==> src/rtl/calc_avalon_engine.sv <==
// Avalon-MM register slave for the hardware calculator, with an iterative
// multiply/divide engine, keypad-side write port, sticky status flags and an interrupt.
module calc_avalon_engine #(
  parameter int unsigned DATA_W = 16,
  parameter int unsigned ADDR_W = 4
) (
  input  logic              clk,
  input  logic              rst,
  input  logic [ADDR_W-1:0] address,
  input  logic              read,
  input  logic              write,
  input  logic [DATA_W-1:0] write_data,
  output logic [DATA_W-1:0] read_data,
  input  logic              loc_we,
  input  logic [1:0]        loc_sel,
  input  logic [DATA_W-1:0] loc_wdata,
  input  logic              loc_start,
  output logic [DATA_W-1:0] op_a,
  output logic [DATA_W-1:0] op_b,
  output logic [2:0]        op_code,
  output logic [DATA_W-1:0] result,
  output logic              busy,
  output logic              done,
  output logic              irq
);

  localparam int unsigned CNT_W = $clog2(DATA_W + 1);

  typedef enum logic [1:0] {S_IDLE, S_LOAD, S_ITER, S_FIN} state_t;
  typedef enum logic [2:0] {
    OP_ADD, OP_SUB, OP_MUL, OP_DIV, OP_AND, OP_OR, OP_XOR, OP_PASS
  } op_t;

  state_t             state_q, state_d;
  op_t                snap_op_q, snap_op_d;
  logic [DATA_W-1:0]  op_a_q, op_a_d, op_b_q, op_b_d;
  logic [2:0]         op_code_q, op_code_d;
  logic               irq_en_q, irq_en_d;
  logic [DATA_W-1:0]  snap_a_q, snap_a_d, snap_b_q, snap_b_d;
  logic [DATA_W-1:0]  acc_hi_q, acc_hi_d, acc_lo_q, acc_lo_d;
  logic [CNT_W-1:0]   cnt_q, cnt_d;
  logic [DATA_W-1:0]  res_lo_q, res_lo_d, res_hi_q, res_hi_d;
  logic               busy_q, busy_d, done_q, done_d, dbz_q, dbz_d, ovf_q, ovf_d;
  logic [DATA_W-1:0]  rd_q, rd_d;

  logic               ctrl_wr, start_req, clear_req;
  logic [DATA_W:0]    add_s, sub_s, mul_sum, div_sh;
  logic [DATA_W-1:0]  div_diff;
  logic               div_ge;

  always_comb begin
    state_d   = state_q;
    snap_op_d = snap_op_q;
    op_a_d    = op_a_q;
    op_b_d    = op_b_q;
    op_code_d = op_code_q;
    irq_en_d  = irq_en_q;
    snap_a_d  = snap_a_q;
    snap_b_d  = snap_b_q;
    acc_hi_d  = acc_hi_q;
    acc_lo_d  = acc_lo_q;
    cnt_d     = cnt_q;
    res_lo_d  = res_lo_q;
    res_hi_d  = res_hi_q;
    busy_d    = busy_q;
    done_d    = done_q;
    dbz_d     = dbz_q;
    ovf_d     = ovf_q;
    rd_d      = rd_q;

    add_s    = {1'b0, snap_a_q} + {1'b0, snap_b_q};
    sub_s    = {1'b0, snap_a_q} - {1'b0, snap_b_q};
    mul_sum  = {1'b0, acc_hi_q} + (acc_lo_q[0] ? {1'b0, snap_a_q} : '0);
    div_sh   = {acc_hi_q, acc_lo_q[DATA_W-1]};
    div_ge   = (div_sh >= {1'b0, snap_b_q});
    div_diff = div_sh[DATA_W-1:0] - snap_b_q;

    // Local port applied first so a same-register Avalon write overrides it.
    if (loc_we) begin
      case (loc_sel)
        2'd0:    op_a_d    = loc_wdata;
        2'd1:    op_b_d    = loc_wdata;
        2'd2:    op_code_d = loc_wdata[2:0];
        default: ;
      endcase
    end
    if (write) begin
      case (address)
        ADDR_W'(0): op_a_d    = write_data;
        ADDR_W'(1): op_b_d    = write_data;
        ADDR_W'(2): op_code_d = write_data[2:0];
        ADDR_W'(7): irq_en_d  = write_data[0];
        default: ;
      endcase
    end

    ctrl_wr   = write && (address == ADDR_W'(3));
    start_req = (ctrl_wr && write_data[0]) || loc_start;
    clear_req = ctrl_wr && write_data[1];
    if (clear_req) begin
      done_d = 1'b0;
      dbz_d  = 1'b0;
      ovf_d  = 1'b0;
    end

    case (state_q)
      S_IDLE: begin
        if (start_req) begin
          state_d = S_LOAD;
          done_d  = 1'b0;
          dbz_d   = 1'b0;
          ovf_d   = 1'b0;
        end
      end
      S_LOAD: begin
        snap_a_d  = op_a_q;
        snap_b_d  = op_b_q;
        snap_op_d = op_t'(op_code_q);
        busy_d    = 1'b1;
        cnt_d     = '0;
        acc_hi_d  = '0;
        acc_lo_d  = (op_t'(op_code_q) == OP_DIV) ? op_a_q : op_b_q;
        if (((op_t'(op_code_q) == OP_MUL) || (op_t'(op_code_q) == OP_DIV)) && (op_b_q != '0))
          state_d = S_ITER;
        else
          state_d = S_FIN;
      end
      S_ITER: begin
        // MUL: {hi,lo} shifts right, multiplier bits leave lo as product bits enter.
        // DIV: {rem,quo} shifts left, quotient bits enter lo.
        if (snap_op_q == OP_MUL) begin
          {acc_hi_d, acc_lo_d} = {mul_sum, acc_lo_q[DATA_W-1:1]};
        end else begin
          acc_hi_d = div_ge ? div_diff : div_sh[DATA_W-1:0];
          acc_lo_d = {acc_lo_q[DATA_W-2:0], div_ge};
        end
        cnt_d = cnt_q + 1'b1;
        if (cnt_q == CNT_W'(DATA_W - 1)) state_d = S_FIN;
      end
      S_FIN: begin
        res_hi_d = '0;
        ovf_d    = 1'b0;
        dbz_d    = 1'b0;
        case (snap_op_q)
          OP_ADD: {ovf_d, res_lo_d} = add_s;
          OP_SUB: {ovf_d, res_lo_d} = sub_s;
          OP_MUL: begin
            res_lo_d = acc_lo_q;
            res_hi_d = acc_hi_q;
          end
          OP_DIV: begin
            if (snap_b_q == '0) begin
              res_lo_d = '1;
              res_hi_d = snap_a_q;
              dbz_d    = 1'b1;
            end else begin
              res_lo_d = acc_lo_q;
              res_hi_d = acc_hi_q;
            end
          end
          OP_AND:  res_lo_d = snap_a_q & snap_b_q;
          OP_OR:   res_lo_d = snap_a_q | snap_b_q;
          OP_XOR:  res_lo_d = snap_a_q ^ snap_b_q;
          default: res_lo_d = snap_a_q;
        endcase
        busy_d  = 1'b0;
        done_d  = 1'b1;
        state_d = S_IDLE;
      end
      default: state_d = S_IDLE;
    endcase

    if (read) begin
      case (address)
        ADDR_W'(0): rd_d = op_a_q;
        ADDR_W'(1): rd_d = op_b_q;
        ADDR_W'(2): rd_d = DATA_W'(op_code_q);
        ADDR_W'(4): rd_d = DATA_W'({ovf_q, dbz_q, done_q, busy_q});
        ADDR_W'(5): rd_d = res_lo_q;
        ADDR_W'(6): rd_d = res_hi_q;
        ADDR_W'(7): rd_d = DATA_W'(irq_en_q);
        default:    rd_d = '0;
      endcase
    end
  end

  always_ff @(posedge clk or negedge rst) begin
    if (!rst) begin
      state_q   <= S_IDLE;
      snap_op_q <= OP_ADD;
      op_a_q    <= '0;
      op_b_q    <= '0;
      op_code_q <= '0;
      irq_en_q  <= 1'b0;
      snap_a_q  <= '0;
      snap_b_q  <= '0;
      acc_hi_q  <= '0;
      acc_lo_q  <= '0;
      cnt_q     <= '0;
      res_lo_q  <= '0;
      res_hi_q  <= '0;
      busy_q    <= 1'b0;
      done_q    <= 1'b0;
      dbz_q     <= 1'b0;
      ovf_q     <= 1'b0;
      rd_q      <= '0;
    end else begin
      state_q   <= state_d;
      snap_op_q <= snap_op_d;
      op_a_q    <= op_a_d;
      op_b_q    <= op_b_d;
      op_code_q <= op_code_d;
      irq_en_q  <= irq_en_d;
      snap_a_q  <= snap_a_d;
      snap_b_q  <= snap_b_d;
      acc_hi_q  <= acc_hi_d;
      acc_lo_q  <= acc_lo_d;
      cnt_q     <= cnt_d;
      res_lo_q  <= res_lo_d;
      res_hi_q  <= res_hi_d;
      busy_q    <= busy_d;
      done_q    <= done_d;
      dbz_q     <= dbz_d;
      ovf_q     <= ovf_d;
      rd_q      <= rd_d;
    end
  end

  assign read_data = rd_q;
  assign op_a      = op_a_q;
  assign op_b      = op_b_q;
  assign op_code   = op_code_q;
  assign result    = res_lo_q;
  assign busy      = busy_q;
  assign done      = done_q;
  assign irq       = done_q & irq_en_q;

endmodule

==> config.mk <==
export PLATFORM = ihp-sg13g2
export DESIGN_NAME = calc_avalon_engine
export DESIGN_NICKNAME = d
export VERILOG_FILES = /design/src/rtl/calc_avalon_engine.sv
export SDC_FILE = /design/constraint.sdc
export NUM_CORES = 1
export LEC_CHECK = 0
export BUFFER_PORTS_ARGS = -buffer_cell sg13g2_buf_2
export CELL_PAD_IN_SITES_DETAIL_PLACEMENT = 1
export CELL_PAD_IN_SITES_GLOBAL_PLACEMENT = 1
export CORE_MARGIN = 20
export CORE_UTILIZATION = 43
export CTS_BUF_LIST = sg13g2_buf_2
export CTS_CLUSTER_SIZE = 8
export DETAILED_ROUTE_END_ITERATION = 7
export PLACE_DENSITY = 0.76
export SYNTH_ARGS = -nofsm -noshare
export SYNTH_HDL_FRONTEND = slang
export SYNTH_SLANG_ARGS = --single-unit
==> constraint.sdc <==
create_clock -name clk -period 3.7 [get_ports clk]
set_input_delay 0.74 -clock clk [delete_from_list [all_inputs] [get_ports clk]]
set_output_delay 0.74 -clock clk [all_outputs]
set_load 0.02 [all_outputs]
* Yosys cells after proc, flatten, opt, wreduce, memory -nomap -nowiden *
Index checks and enable logic that the tools add are counted.

cells by class
  add/subtract/negate cells = 5
  order comparisons = 1
  eq/ne operators = 23
  muxes and demuxes = 42
  bitwise logic cells = 4
  reductions and logical operators = 16

operator list
  cell                                                 number
  two-way mux 16 bit                                   15
  one-hot mux 16 bit (7 select lines)                  2
  one-hot mux 16 bit (2 select lines)                  3
  adder 16 x 16 -> 17 bit                              2
  >= comparator 17 x 16 -> 1 bit                       1
  subtractor 16 x 16 -> 17 bit                         1
  AND 16 bit                                           1
  equality test 4 x 3 -> 1 bit, second input constant  4
  logical NOT 16 bit                                   1
  bitwise OR 16 bit                                    1
  nonzero test 16 bit                                  1
  subtractor 16 bit                                    1
  bitwise XOR 16 bit                                   1
  equality test 3 x 2 -> 1 bit, second input constant  4
  two-way mux 3 bit                                    4
  one-hot mux 1 bit (2 select lines)                   5
  one-hot mux 5 bit (2 select lines)                   1
  equality test 3 bit, second input constant           3
  two-way mux 1 bit                                    9
  equality test 4 x 2 -> 1 bit, second input constant  2
  one-hot mux 2 bit (4 select lines)                   1
  equality test 2 bit, second input constant           3
  adder 5 x 1 -> 5 bit, second input constant          1
  equality test 5 x 4 -> 1 bit, second input constant  1
  other kinds (13)                                     23

storage, ports and cells
  register bits = 162
  output and inout bits = 70
  logic and storage cells = 109

* Logic depth before layout (Yosys ltp) *
Gate-level depths: netlist of the first run.

  word-level depth = 6
  depth in mapped cells = 18

* Least setup slack after synthesis of the first run *
Ideal clock, no wire load.

  path kind = flip-flop to flip-flop
  from = register acc_hi_q[4]
  to = register acc_hi_q[13]
  setup time = 0.126 ns
  arrival = 1.854 ns
  required time = 3.574 ns
  path slack = 1.720 ns
  cell stages (with the launch flop) = 16
  path buffers = 4
  period minus slack after synthesis = 1.980 ns
  cells stage by stage = dfrbpq_1 buf_16 buf_16 a22oi_1 nand4_1 a221oi_1 buf_4 o21ai_1 buf_4 a22oi_1 o21ai_1 a221oi_1 nor2b_2 xnor2_1 a221oi_1 o21ai_1

between the ends
  longest elaborated chain between the ends = 4
  elaborated cells between the ends (all ways) = 6

RTL lines
  element                                                              RTL line  text
  start, declared                                                      40        logic [DATA_W-1:0] acc_hi_q, acc_hi_d, acc_lo_q, acc_lo_d;
  start signal, assigned                                               216       acc_hi_q <= acc_hi_d;
  subtractor 16 bit or >= comparator 17 x 16 -> 1 bit (tied branches)  76, 75
  two-way mux 16 bit                                                   134       acc_hi_d = div_ge ? div_diff : div_sh[DATA_W-1:0];
  two-way mux 16 bit (*)                                               131       if (snap_op_q == OP_MUL) begin
  one-hot mux 16 bit (2 select lines) (*)                              106       case (state_q)

Every way passes the cells marked *; elsewhere a longest branch is shown, timed or not.
A chain may end at the register's enable or synchronous reset.

* Final worst setup path of the first run *
  from = register snap_a_q[1]
  to = register acc_hi_q[14]

between the ends
  longest elaborated chain between the ends = 4

RTL lines
  element                              RTL line  text
  start, declared                      39        logic [DATA_W-1:0] snap_a_q, snap_a_d, snap_b_q, snap_b_d;
  start signal, assigned               214       snap_a_q <= snap_a_d;
  two-way mux 16 bit                   73        mul_sum = {1'b0, acc_hi_q} + (acc_lo_q[0] ? {1'b0, snap_a_q} : '0);
  adder 16 x 16 -> 17 bit              73
  two-way mux 16 bit                   131
  one-hot mux 16 bit (2 select lines)  106

Every way passes these cells.

==> results of run 1 <==
==> where the power goes <==
| part | internal, mW | switching, mW |
|---|---|---|
| Clock | 0.264 | 0.473 |
| Combinational | 1.59 | 2.71 |
| Sequential | 3.13 | 0.519 |
==> stage by stage <==
| step | util (%) | instances |
|---|---|---|
| finish | 45.31 | 1878 |
| global route | 45.31 | 1878 |
| CTS | 45.31 | 1878 |
| detailed placement | 44.43 | 1827 |
| global placement | 44.43 | 1827 |
| floorplan | - | 1765 |
==> placed cells by master, fill, tap and decap left out, types with 2 or more instances in the layout <==
master	n
buf_2	162
a221oi_1	46
buf_1	189
a21oi_1	168
nand3b_1	11
and3_1	9
nand4_1	23
or2_1	12
inv_2	3
or3_1	2
xor2_1	20
nand3_1	63
and4_1	5
o21ai_1	220
and2_1	36
a21o_1	27
xnor2_1	60
nand2b_1	34
or4_1	2
nor3_1	38
nor2_1	116
dfrbpq_1	162
nor2b_1	67
nor4_1	11
mux2_1	31
inv_1	69
nand2_1	224
a22oi_1	65
==> final cells by class <==
type	instances	area share [%]
clock buffers	49	1.878
clock inverters	2	0.04598
inverters	70	1.632
multi-input cells	1293	52.80
flip-flops and latches	162	33.52
repair buffers	302	10.12
==> path summary, 6_finish.rpt <==
kind                                          startpoint  slack [ns]                       end  depth (start not counted)
worst max register to register   snap_a_q[1]$_DFFE_PN0P_        1.03  acc_hi_q[14]$_DFFE_PN0P_                         12
worst min register to register  res_hi_q[10]$_DFFE_PN0P_        0.30  res_hi_q[10]$_DFFE_PN0P_                          2
max in group asynchronous                            rst        2.23         op_a[1]$_DFF_PN0_                          5
worst max-delay path             snap_a_q[1]$_DFFE_PN0P_        1.03  acc_hi_q[14]$_DFFE_PN0P_                         12
min in group asynchronous                            rst        0.71        op_b[12]$_DFF_PN0_                          2
worst min-delay path            res_hi_q[10]$_DFFE_PN0P_        0.30  res_hi_q[10]$_DFFE_PN0P_                          2
==> sequential cells by signal, indices dropped and copies added, names as in the netlist, 2 cells and up <==
signal,flops
state_q,2
snap_a_q,16
acc_hi_q,16
res_hi_q,16
result,16
op_code,3
snap_op_q,3
snap_b_q,16
op_b,16
acc_lo_q,16
read_data,16
cnt_q,5
op_a,16
==> worst max-delay path: stages, from the launching register on <==
cell and delay [ns]:
dfrbpq_1 0.25, buf_1 0.15, and3_1 0.12, o21ai_1 0.12
nand4_1 0.23, a221oi_1 0.38, o21ai_1 0.23, a22oi_1 0.18
o21ai_1 0.15, a221oi_1 0.33, o21ai_1 0.14, a221oi_1 0.18
nand3_1 0.09
==> layer usage <==
metal   vias up  global-route usage [%]
Metal5        -                       0
Metal4        0                  0.2187
Metal3      373                   18.46
Metal2     6188                   26.25
Metal1     6334                       -
==> synth_stat cells, types with 3 or more instances <==
master	n	area, um^2
a21oi_1	168	1524
dfrbpq_1	162	7936
buf_4	19	275.8
xor2_1	20	290.3
nand2_1	224	1626
and3_1	9	114.3
nor2_1	116	841.9
xnor2_1	60	870.9
mux2_1	31	562.5
and2_1	36	326.6
buf_2	26	235.9
inv_2	3	21.77
nor4_1	11	119.8
a21o_1	27	342.9
nand3b_1	11	139.7
buf_8	3	70.76
a22oi_1	65	705.2
inv_1	67	364.7
nor3_1	38	344.7
nor2b_1	67	607.8
buf_1	190	1379
or2_1	12	108.9
a221oi_1	46	667.7
and4_1	5	72.58
o21ai_1	220	1996
nand3_1	63	571.5
nand2b_1	34	308.4
nand4_1	23	250.4
==> cell families (layout without fill, tap and decap cells) <==
kind of cell	count (synthesis)	count (layout)
simple gates	656	656
compound gates	526	526
buf+inv	310	423
flops	162	162
xor+xnor	80	80
mux	31	31
==> results by group, run 1 <==
Outcome
  • Outcome: finished with violations
  • Failing checks: fanout limit

Setup path
  • Crit Path Max Fanout: 7
  • Worst path required time: 4.03 ns
  • Worst setup SP type: register
  • CP arrival: 3.00 ns
  • Setup CP Type: reg2reg
  • Type of element capturing the critical path: register

Finish
  • Area occupied by multi-input gates: 12500 um^2
  • Layout fillers: 3930
  • Sequential cell area: 7936 um^2
  • Antenna Diode Count: 0
  • Fin area: 23670 um^2
  • Nets: 1922
  • Share of cells above drive strength 1: 8.946%
  • Area Overhead vs Synth: 3.498%

Logic synthesis
  • Synthesized area: 22870 um^2
  • Simple-Gate Fraction of Synth Area: 24.21%
  • XOR/XNOR Fraction of Synth Area: 5.077%
  • Cells after synthesis: 1765
  • Yosys reg bits: 162
  • Syn Area/Cell: 12.96 um^2
  • Seq/Total Area, Yosys: 34.70%
  • Multiplexer share of the synthesized area: 2.459%
  • Synth Warn #: 1
  • Syn nets: 1809
  • Combinational family with the most area after synthesis: simple AND/OR/NAND/NOR gates
  • Compound-Gate Fraction of Synth Area: 22.89%
  • Ys flop type: dfrbpq_1
  • Distinct cells, synth: 34

Floorplan
  • Core area: 52250 um^2
  • Die width: 270.6 um
  • I/O pin count: 114
  • Area of the die: 73250 um^2
  • Starting density of the core: 43.77%
  • FP Rows: 60
  • Chip height: 270.6 um
  • Tap Count: 0

Global routing
  • Grt total ovfl: 0
  • First-pass GRT wire length: 94130 um
  • Initial antenna violation count: 0
  • Vias in the first global route: 13030
  • Largest net degree at the start of global routing: 17
  • Total Routing Usage GR: 11.03%

STA
  • Least-Margin Pin Slew: 0.6907 ns
  • Skew final: 0.02944 ns
  • Max-fanout violation count: 1
  • Slew Viols, Final: 0
  • Final setup vio count: 0
  • Setup TNS Final: 0 ns
  • Hold WS: 0.3044 ns
  • Peak Freq: 374.3 MHz
  • Endpoints failing hold: 0
  • Max_slew headroom: 72.45%
  • Minimum clock period: 2.672 ns
  • Fin worst setup slack: 1.029 ns
  • RSZ-0062 raised after global routing: no
  • Crit share post-route: 72.20%

Drt
  • DR iter-0 viols: 680
  • Highest routed layer: Metal4
  • WL/cell: 33.14 um
  • Routed Metal4 length: 2504 um
  • Routed Metal2 length: 30440 um
  • Drt drc: 0
  • Metal3 WL: 29290 um
  • Routed vias/inst: 6.866
  • Via Count: 12900
  • Final wirelength: 62230 um
  • DRT Pass-1 Iters: 5
  • Post-DRT Antenna Nets: 0

Clock network
  • CTS tree: done
  • Worst-Skew Late Latency: 0.46 ns
  • Clock sinks: 162
  • H-tree depth: 5
  • Clock tree buffer depth: 3
  • CTS buffer count: 49
  • Root Buffer: buf_2
  • Post CTS Setup Buffer Count: 0
  • Worst-path clk slew: 0.07 ns
  • Resize count post-CTS: 0
  • Hold Buf Count CTS: 0

Power
  • Peak VDD IR: 6.348 mV
  • Final Total Pwr: 8.695 mW
  • PD cells: 367.3 nW/um^2
  • Leakage power total: 1683 nW

Place
  • Setup WS pre-CTS: 1.085 ns
  • Port bufs: 113
  • Post-DP HPWL: 50250 um
  • Placed cell areas: 23220 um^2
  • Gpl congestion: 0.5823

Min path
  • Hold Path Class: reg2reg

Flow run
  • Max Cap Viol: 0
Note: power is estimated with default switching activity, not from simulation.
==> inputs of run 2 (changes only) <==
- ABC_AREA: unset -> 1
- PLACE_DENSITY: 0.76 -> 0.77
- clock period: 3.7 -> 2.6 ns (I/O delays scaled with it)
==> run 2 against run 1 <==
Effect of this change:
- the run ends with fanout limit, setup timing unresolved
- fmax shrank 8.0%
- register-to-register slack lost 1.3 ns
- power grew 42%
- cell count shrank 0.43%
- setup slack lost 1.3 ns
- hold slack lost 0.030 ns
- critical path depth grew 18
- flip-flop and latch count is the same
- combinational power grew 40%
- largest cell class unchanged
==> results by group, run 2 <==
Outcome
  • Outcome: finished with violations
  • Failing checks: fanout limit, setup timing

Floorplan
  • Tap Count: 0 (unchanged)
  • Starting density of the core: 43.84% (+0.070 points)
  • Chip height: 255.2 um (-5.7%)
  • Core area: 45420 um^2 (-13%)
  • FP Rows: 56 (-6.7%)
  • Die width: 255.2 um (-5.7%)
  • I/O pin count: 114 (unchanged)
  • Area of the die: 65120 um^2 (-11%)

Global routing
  • Grt total ovfl: 0 (unchanged)
  • Initial antenna violation count: 0 (unchanged)
  • Vias in the first global route: 12070 (-7.4%)
  • First-pass GRT wire length: 92950 um (-1.3%)
  • Total Routing Usage GR: 12.63% (+1.6 points)
  • Largest net degree at the start of global routing: 17 (unchanged)

Finish
  • Most frequent cells in the layout: nand2_1 (265), buf_1 (231), inv_1 (216), buf_2 (166), dfrbpq_1 (156)
  • Non-filler cells, final: 1870 (-0.43%)
  • Share of cells above drive strength 1: 12.03% (+3.1 points)
  • Fin area: 22300 um^2 (-5.8%)
  • Commonest non-fill, non-tap cell in the layout: nand2_1
  • Area Overhead vs Synth: 11.99%
  • Antenna Diode Count: 0 (unchanged)
  • Nets: 1914 (-0.42%)

Logic synthesis
  • Seq/Total Area, Yosys: 39.86% (+5.2 points)
  • Ys flop type: dfrbpq_1
  • Post-synth top cells: nand2_1 (267), inv_1 (215), dfrbpq_1 (162), a21oi_1 (156), o21ai_1 (146)
  • Cells after synthesis: 1566 (-11%)
  • Syn Area/Cell: 12.72 um^2 (-1.9%)
  • Synthesized area: 19910 um^2 (-13%)
  • Yosys reg bits: 162 (unchanged)
  • Distinct cells, synth: 34 (unchanged)
  • Most numerous cell in the Yosys netlist: nand2_1
  • Synth Warn #: 1 (unchanged)
  • Leading area contributor after synthesis: dfrbpq_1
  • Syn nets: 1610 (-11%)
  • Top cell type's share of synthesized area: 39.86% (+5.2 points)
  • Largest cells by area after synthesis: dfrbpq_1 (40%), nand2_1 (9.7%), a21oi_1 (7.1%)

Setup path
  • Worst path required time: 2.91 ns (-1.12 ns)
  • Worst setup SP type: register
  • Reg2Reg Depth: 30 (+18)
  • Critical path's slowest cell: dfrbpq_2
  • Crit Path Max Fanout: 6 (-1)
  • Type of element capturing the critical path: register
  • CP arrival: 3.21 ns (+0.21 ns)
  • Worst path max stage delay: 0.24 ns (-0.14 ns)
  • Top cell by count, worst path: buf_1
  • Setup CP Type: reg2reg

Place
  • Port bufs: 113 (unchanged)
  • Gpl congestion: 0.5692 (-2.2%)
  • Setup WS pre-CTS: 0.08600 ns (-0.9987 ns)
  • Inst Count DP: 1707 (-6.6%)
  • Placed cell areas: 20970 um^2 (-9.7%)
  • Post-DP HPWL: 51260 um (+2.0%)

Min path
  • Worst hold path depth: 3 (+1)
  • Hold Path Class: in2reg

STA
  • Peak Freq: 344.6 MHz (-8.0%)
  • Least-Margin Pin Slew: 0.4231 ns (-0.2676 ns)
  • Crit share post-route: 111.6% (+39 points)
  • Max_slew headroom: 83.12% (+11 points)
  • Fin worst setup slack: -0.3023 ns (-1.331 ns)
  • RSZ-0062 raised after global routing: yes
  • Skew final: 0.02567 ns (-0.003769 ns)
  • Max-fanout violation count: 1 (unchanged)
  • Hold WS: 0.2746 ns (-0.02974 ns)
  • Endpoints failing hold: 0 (unchanged)
  • Minimum clock period: 2.902 ns (+0.2308 ns)
  • Slew Viols, Final: 0 (unchanged)
  • Setup TNS Final: -0.6095 ns (-0.6095 ns)
  • Final setup vio count: 4 (+4)

Power
  • Switching power total: 5.326 mW (+44%)
  • Leakage power total: 1334 nW (-21%)
  • Seq pwr share: 42.9% (+0.9 points)
  • Net Sw Frac: 43.20% (+0.57 points)
  • PD cells: 552.9 nW/um^2 (+51%)
  • Pint: 7.003 mW (+40%)
  • Peak VDD IR: 11.84 mV (+87%)
  • Comb pwr share: 48.7% (-0.8 points)
  • Clock power frac: 8.4% (about the same)

Drt
  • Drt drc: 0 (unchanged)
  • Metal3 WL: 28440 um (-2.9%)
  • Post-DRT Antenna Nets: 0 (unchanged)
  • Routed vias/inst: 6.768 (-1.4%)
  • Highest routed layer: Metal5
  • Via Count: 12660 (-1.9%)
  • DR iter-0 viols: 1037 (+53%)
  • WL/cell: 35.73 um (+7.8%)
  • Routed Metal4 length: 5555 um (+120%)
  • Final wirelength: 66820 um (+7.4%)
  • Routed Metal2 length: 32590 um (+7.1%)
  • DRT Pass-1 Iters: 5 (unchanged)

Clock network
  • Root Buffer: buf_2
  • H-tree depth: 5 (unchanged)
  • CTS tree: done
  • Hold Buf Count CTS: 0 (unchanged)
  • Worst-Skew Late Latency: 0.44 ns (-0.02 ns)
  • Clock sinks: 162 (unchanged)
  • Clock tree buffer depth: 3 (unchanged)
  • CTS buffer count: 49 (unchanged)
  • Worst-path clk slew: 0.08 ns (about the same)

Flow run
  • Max Cap Viol: 0 (unchanged)
==> run 2: cell families (layout without fill, tap and decap cells) <==
kind of cell	after synthesis	after routing	share of synthesized area, %
AND/OR/NAND/NOR	640	640	26.48
buffers and inverters	322	626	11.00
flip-flops	162	162	39.86
XOR/XNOR	31	31	2.260
AO/OA/AOI/OAI	409	409	20.22
multiplexers	2	2	0.1823
==> run 2: worst paths after layout <==
check                                          from                  endpoint  slack (ns)
hold reg to reg            read_data[3]$_DFFE_PN0P_  read_data[3]$_DFFE_PN0P_        0.30
max in group asynchronous                       rst     result[7]$_DFFE_PN0P_        1.56
setup / recovery            snap_b_q[1]$_DFFE_PN0P_   acc_hi_q[2]$_DFFE_PN0P_       -0.30
min in group asynchronous                       rst           dbz_q$_DFF_PN0_        0.48
setup reg to reg            snap_b_q[1]$_DFFE_PN0P_   acc_hi_q[2]$_DFFE_PN0P_       -0.30
hold / removal                        write_data[6]         op_b[6]$_DFF_PN0_        0.27
==> run 2: through the flow <==
stage          total power [mW]  utilization [%]
6_report                  12.33            49.10
5_1_grt                   13.04            49.10
4_1_cts                   11.36            47.16
3_5_place_dp              10.37            46.16
3_3_place_gp              10.19            46.16
2_1_floorplan             8.623                -
==> run 2: cell type report <==
type | instances | area [um^2]
timing repair buffer | 356 | 2890
clock buffer | 49 | 444.5
fill | 3438 | 23120
inverter | 219 | 1201
sequential | 162 | 7947
clock inverter | 2 | 10.89
multi-input combinational | 1082 | 9807
==> run 2: critical path, delay by kind of cell, from the launching register on <==
kind | cells | cell delay (ns)
flip-flops | 1 | 0.24
AND/OR/NAND/NOR | 2 | 0.16
XOR/XNOR | 2 | 0.22
buffers and inverters | 23 | 1.86
AO/OA/AOI/OAI | 3 | 0.30
==> run 2: timing repair <==
action,in CTS,in global routing
resized for setup,0,15
setup buffers,0,112
endpoints found under the setup margin,0,20
==> run 2: metal layers <==
| metal | vias up | GRT usage, % |
|---|---|---|
| Metal1 | 5958 | - |
| Metal2 | 6064 | 31.09 |
| Metal3 | 613 | 19.71 |
| Metal5 | - | 0.06352 |
| Metal4 | 21 | 0.9882 |
==> run 2: power groups by stage <==
stage	clock (mW)	sequential (mW)	combinational, mW
after detailed placement	0	5.33	5.03
after CTS	1.03	5.27	5.06
after floorplan	0	4.94	3.68
after global placement	0	5.32	4.88
final	1.04	5.29	6.00
after global routing	1.13	5.36	6.54
==> inputs of run 3 (changes only) <==
- CORE_UTILIZATION: 43 -> 47
- PLACE_DENSITY: 0.77 -> 0.84
==> run 3 against run 2 <==
Effect of this change:
- the run ends with fanout limit unresolved
- cell count fell by 5.4%
- count of clock-buffer cells in the layout did not move
- first-iteration DRC count fell by 17%
- non-clock buffer count fell by 101
==> results by group, run 3 (synthesis gave the netlist of run 2 again) <==
STA
  • Max_slew headroom: 75.98% (-7.1 points)
  • Slew Viols, Final: 0 (unchanged)
  • Hold WS: 0.2679 ns (-0.006688 ns)
  • Final setup vio count: 0 (-4)
  • Endpoints failing hold: 0 (unchanged)
  • Fin worst setup slack: 0.1852 ns (+0.4875 ns)
  • Skew final: 0.03178 ns (+0.006104 ns)
  • Peak Freq: 414.1 MHz (+20%)
  • Minimum clock period: 2.415 ns (-0.4875 ns)
  • Max-fanout violation count: 1 (unchanged)
  • Least-Margin Pin Slew: 0.6022 ns (+0.1790 ns)
  • RSZ-0062 raised after global routing: yes
  • Crit share post-route: 92.88% (-19 points)

Setup path
  • Setup CP Type: reg2reg
  • Reg2Reg Depth: 30 (unchanged)
  • Worst path required time: 2.93 ns (+0.02 ns)
  • Top cell by count, worst path: nand2_2
  • CP arrival: 2.75 ns (-0.46 ns)
  • Worst path max stage delay: 0.22 ns (-0.02 ns)
  • Crit Path Max Fanout: 4 (-2)
  • Worst setup SP type: register
  • Reg-to-Reg End: ovf_q$_DFF_PN0_
  • Type of element capturing the critical path: register
  • Internal reg-to-reg setup slack: 0.19 ns (+0.49 ns)
  • FF-to-FF Start: snap_b_q[0]$_DFFE_PN0P_
  • Critical path's slowest cell: dfrbpq_2

Floorplan
  • FP Rows: 53 (-5.4%)
  • Area of the die: 60430 um^2 (-7.2%)
  • Die width: 245.8 um (-3.7%)
  • I/O pin count: 114 (unchanged)
  • Core area: 41160 um^2 (-9.4%)
  • Tap Count: 0 (unchanged)
  • Chip height: 245.8 um (-3.7%)
  • Starting density of the core: 48.38% (+4.5 points)

Global routing
  • Initial antenna violation count: 1 (+1)
  • Grt total ovfl: 0 (unchanged)
  • Total Routing Usage GR: 13.39% (+0.76 points)
  • Vias in the first global route: 12000 (-0.57%)
  • Largest net degree at the start of global routing: 17 (unchanged)
  • First-pass GRT wire length: 92060 um (-0.96%)

Finish
  • Most frequent cells in the layout: nand2_1 (266), inv_1 (216), buf_2 (165), a21oi_1 (155), dfrbpq_1 (151)
  • Finished Core Util: 52.21% (+3.1 points)
  • Fin area: 21490 um^2 (-3.6%)
  • Antenna Diode Count: 0 (unchanged)
  • Nets: 1813 (-5.3%)
  • Share of cells above drive strength 1: 12.55% (+0.52 points)
  • Area Overhead vs Synth: 7.909%
  • Commonest non-fill, non-tap cell in the layout: nand2_1

Place
  • Port bufs: 113 (unchanged)
  • Gpl congestion: 0.5708 (+0.28%)
  • Setup WS pre-CTS: 0.1368 ns (+0.05081 ns)
  • Post-DP HPWL: 51050 um (-0.41%)
  • Placed cell areas: 20910 um^2 (-0.28%)

Power
  • Switching power total: 4.933 mW (-7.4%)
  • Net Sw Frac: 42.78% (-0.42 points)
  • Peak VDD IR: 8.093 mV (-32%)
  • Pint: 6.598 mW (-5.8%)
  • Final Total Pwr: 11.53 mW (-6.5%)
  • Seq pwr share: 45.9% (+3.0 points)
  • Comb pwr share: 45.0% (-3.7 points)
  • Clock power frac: 9.1% (+0.7 points)
  • PD cells: 536.7 nW/um^2 (-2.9%)
  • Leakage power total: 1126 nW (-16%)

Min path
  • Worst Min Path Start: write_data[7]
  • Worst hold path depth: 3 (unchanged)
  • Hold EP: op_a[7]$_DFF_PN0_
  • Hold Path Class: in2reg

Clock network
  • Worst-path clk slew: 0.08 ns (about the same)
  • Root Buffer: buf_2
  • Clock sinks: 162 (unchanged)
  • CTS tree: done
  • H-tree depth: 5 (unchanged)
  • Clock tree buffer depth: 3 (unchanged)
  • CTS buffer count: 49 (unchanged)
  • Worst-Skew Late Latency: 0.46 ns (+0.02 ns)
  • Hold Buf Count CTS: 0 (unchanged)

Drt
  • Routed vias/inst: 6.855 (+1.3%)
  • DR iter-0 viols: 863 (-17%)
  • Via Count: 12130 (-4.2%)
  • Drt drc: 0 (unchanged)
  • DRT Pass-1 Iters: 5 (unchanged)
  • Final wirelength: 62920 um (-5.8%)
  • WL/cell: 35.57 um (-0.47%)
  • Post-DRT Antenna Nets: 0 (unchanged)

Flow run
  • Max Cap Viol: 0 (unchanged)

Outcome
  • Failing checks: fanout limit
  • Outcome: finished with violations
-- run 3: changes by cell type in the layout (fill, tap and decap cells not counted), moves of 2 or more --
cell / previous run / this run
dfrbpq_2: 6 / 11
buf_4: 4 / 2
dfrbpq_1: 156 / 151
buf_1: 231 / 137
buf_8: 4 / 0
-- run 3: cell type report --
class | count | area (um^2)
repair buffers | 255 | 2076
fillers | 3090 | 19670
inverters | 219 | 1201
multi-input cells | 1082 | 9800
clock buffers | 49 | 444.5
flip-flops and latches | 162 | 7956
clock inverters | 2 | 10.89
-- run 3: how the worst max path moves through the flow --
stage,from,end,slack [ns],cells past startpoint
6_report,snap_b_q[0]$_DFFE_PN0P_,ovf_q$_DFF_PN0_,0.19,30
5_1_grt,snap_b_q[1]$_DFFE_PN0P_,acc_hi_q[2]$_DFFE_PN0P_,-0.03,24
4_1_cts,snap_b_q[0]$_DFFE_PN0P_,ovf_q$_DFF_PN0_,0.11,30
3_5_place_dp,snap_b_q[0]$_DFFE_PN0P_,ovf_q$_DFF_PN0_,0.14,30
3_3_place_gp,snap_b_q[0]$_DFFE_PN0P_,ovf_q$_DFF_PN0_,0.28,30
2_1_floorplan,snap_b_q[1]$_DFFE_PN0P_,acc_hi_q[13]$_DFFE_PN0P_,0.52,26
-- run 3: repair_timing --
item	CTS	global route
setup buffers	0	11
resized for setup	0	17
setup endpoints to repair	0	19
-- run 3: stage by stage --
step	std cells	setup TNS (ns)
2_1_floorplan	1566	0
6_report	1769	0
4_1_cts	1758	0
5_1_grt	1769	-0.2178
3_5_place_dp	1707	0
3_3_place_gp	1707	0
-- run 3: per-layer routing --
layer	wire (um)	GRT usage, %	share of wire, %
Metal5	132	0.03976	0.21
Metal4	4828	1.453	7.7
Metal3	27320	20.76	43
Metal2	30640	32.75	49
-- run 3: power groups by stage --
| stage | sequential [mW] | clock (mW) | combinational (mW) |
|---|---|---|---|
| 2_1_floorplan | 4.94 | 0 | 3.68 |
| 3_3_place_gp | 5.31 | 0 | 4.81 |
| 6_report | 5.30 | 1.05 | 5.19 |
| 4_1_cts | 5.27 | 1.02 | 5.03 |
| 5_1_grt | 5.36 | 1.12 | 5.69 |
| 3_5_place_dp | 5.33 | 0 | 4.99 |
-- run 3: critical path: cells and delay by family (launching register included) --
family                 cells  cell delay [ns]
AND/OR/NAND/NOR           27             1.76
flip-flops                 1             0.22
buffers and inverters      1             0.07
AO/OA/AOI/OAI              2             0.23
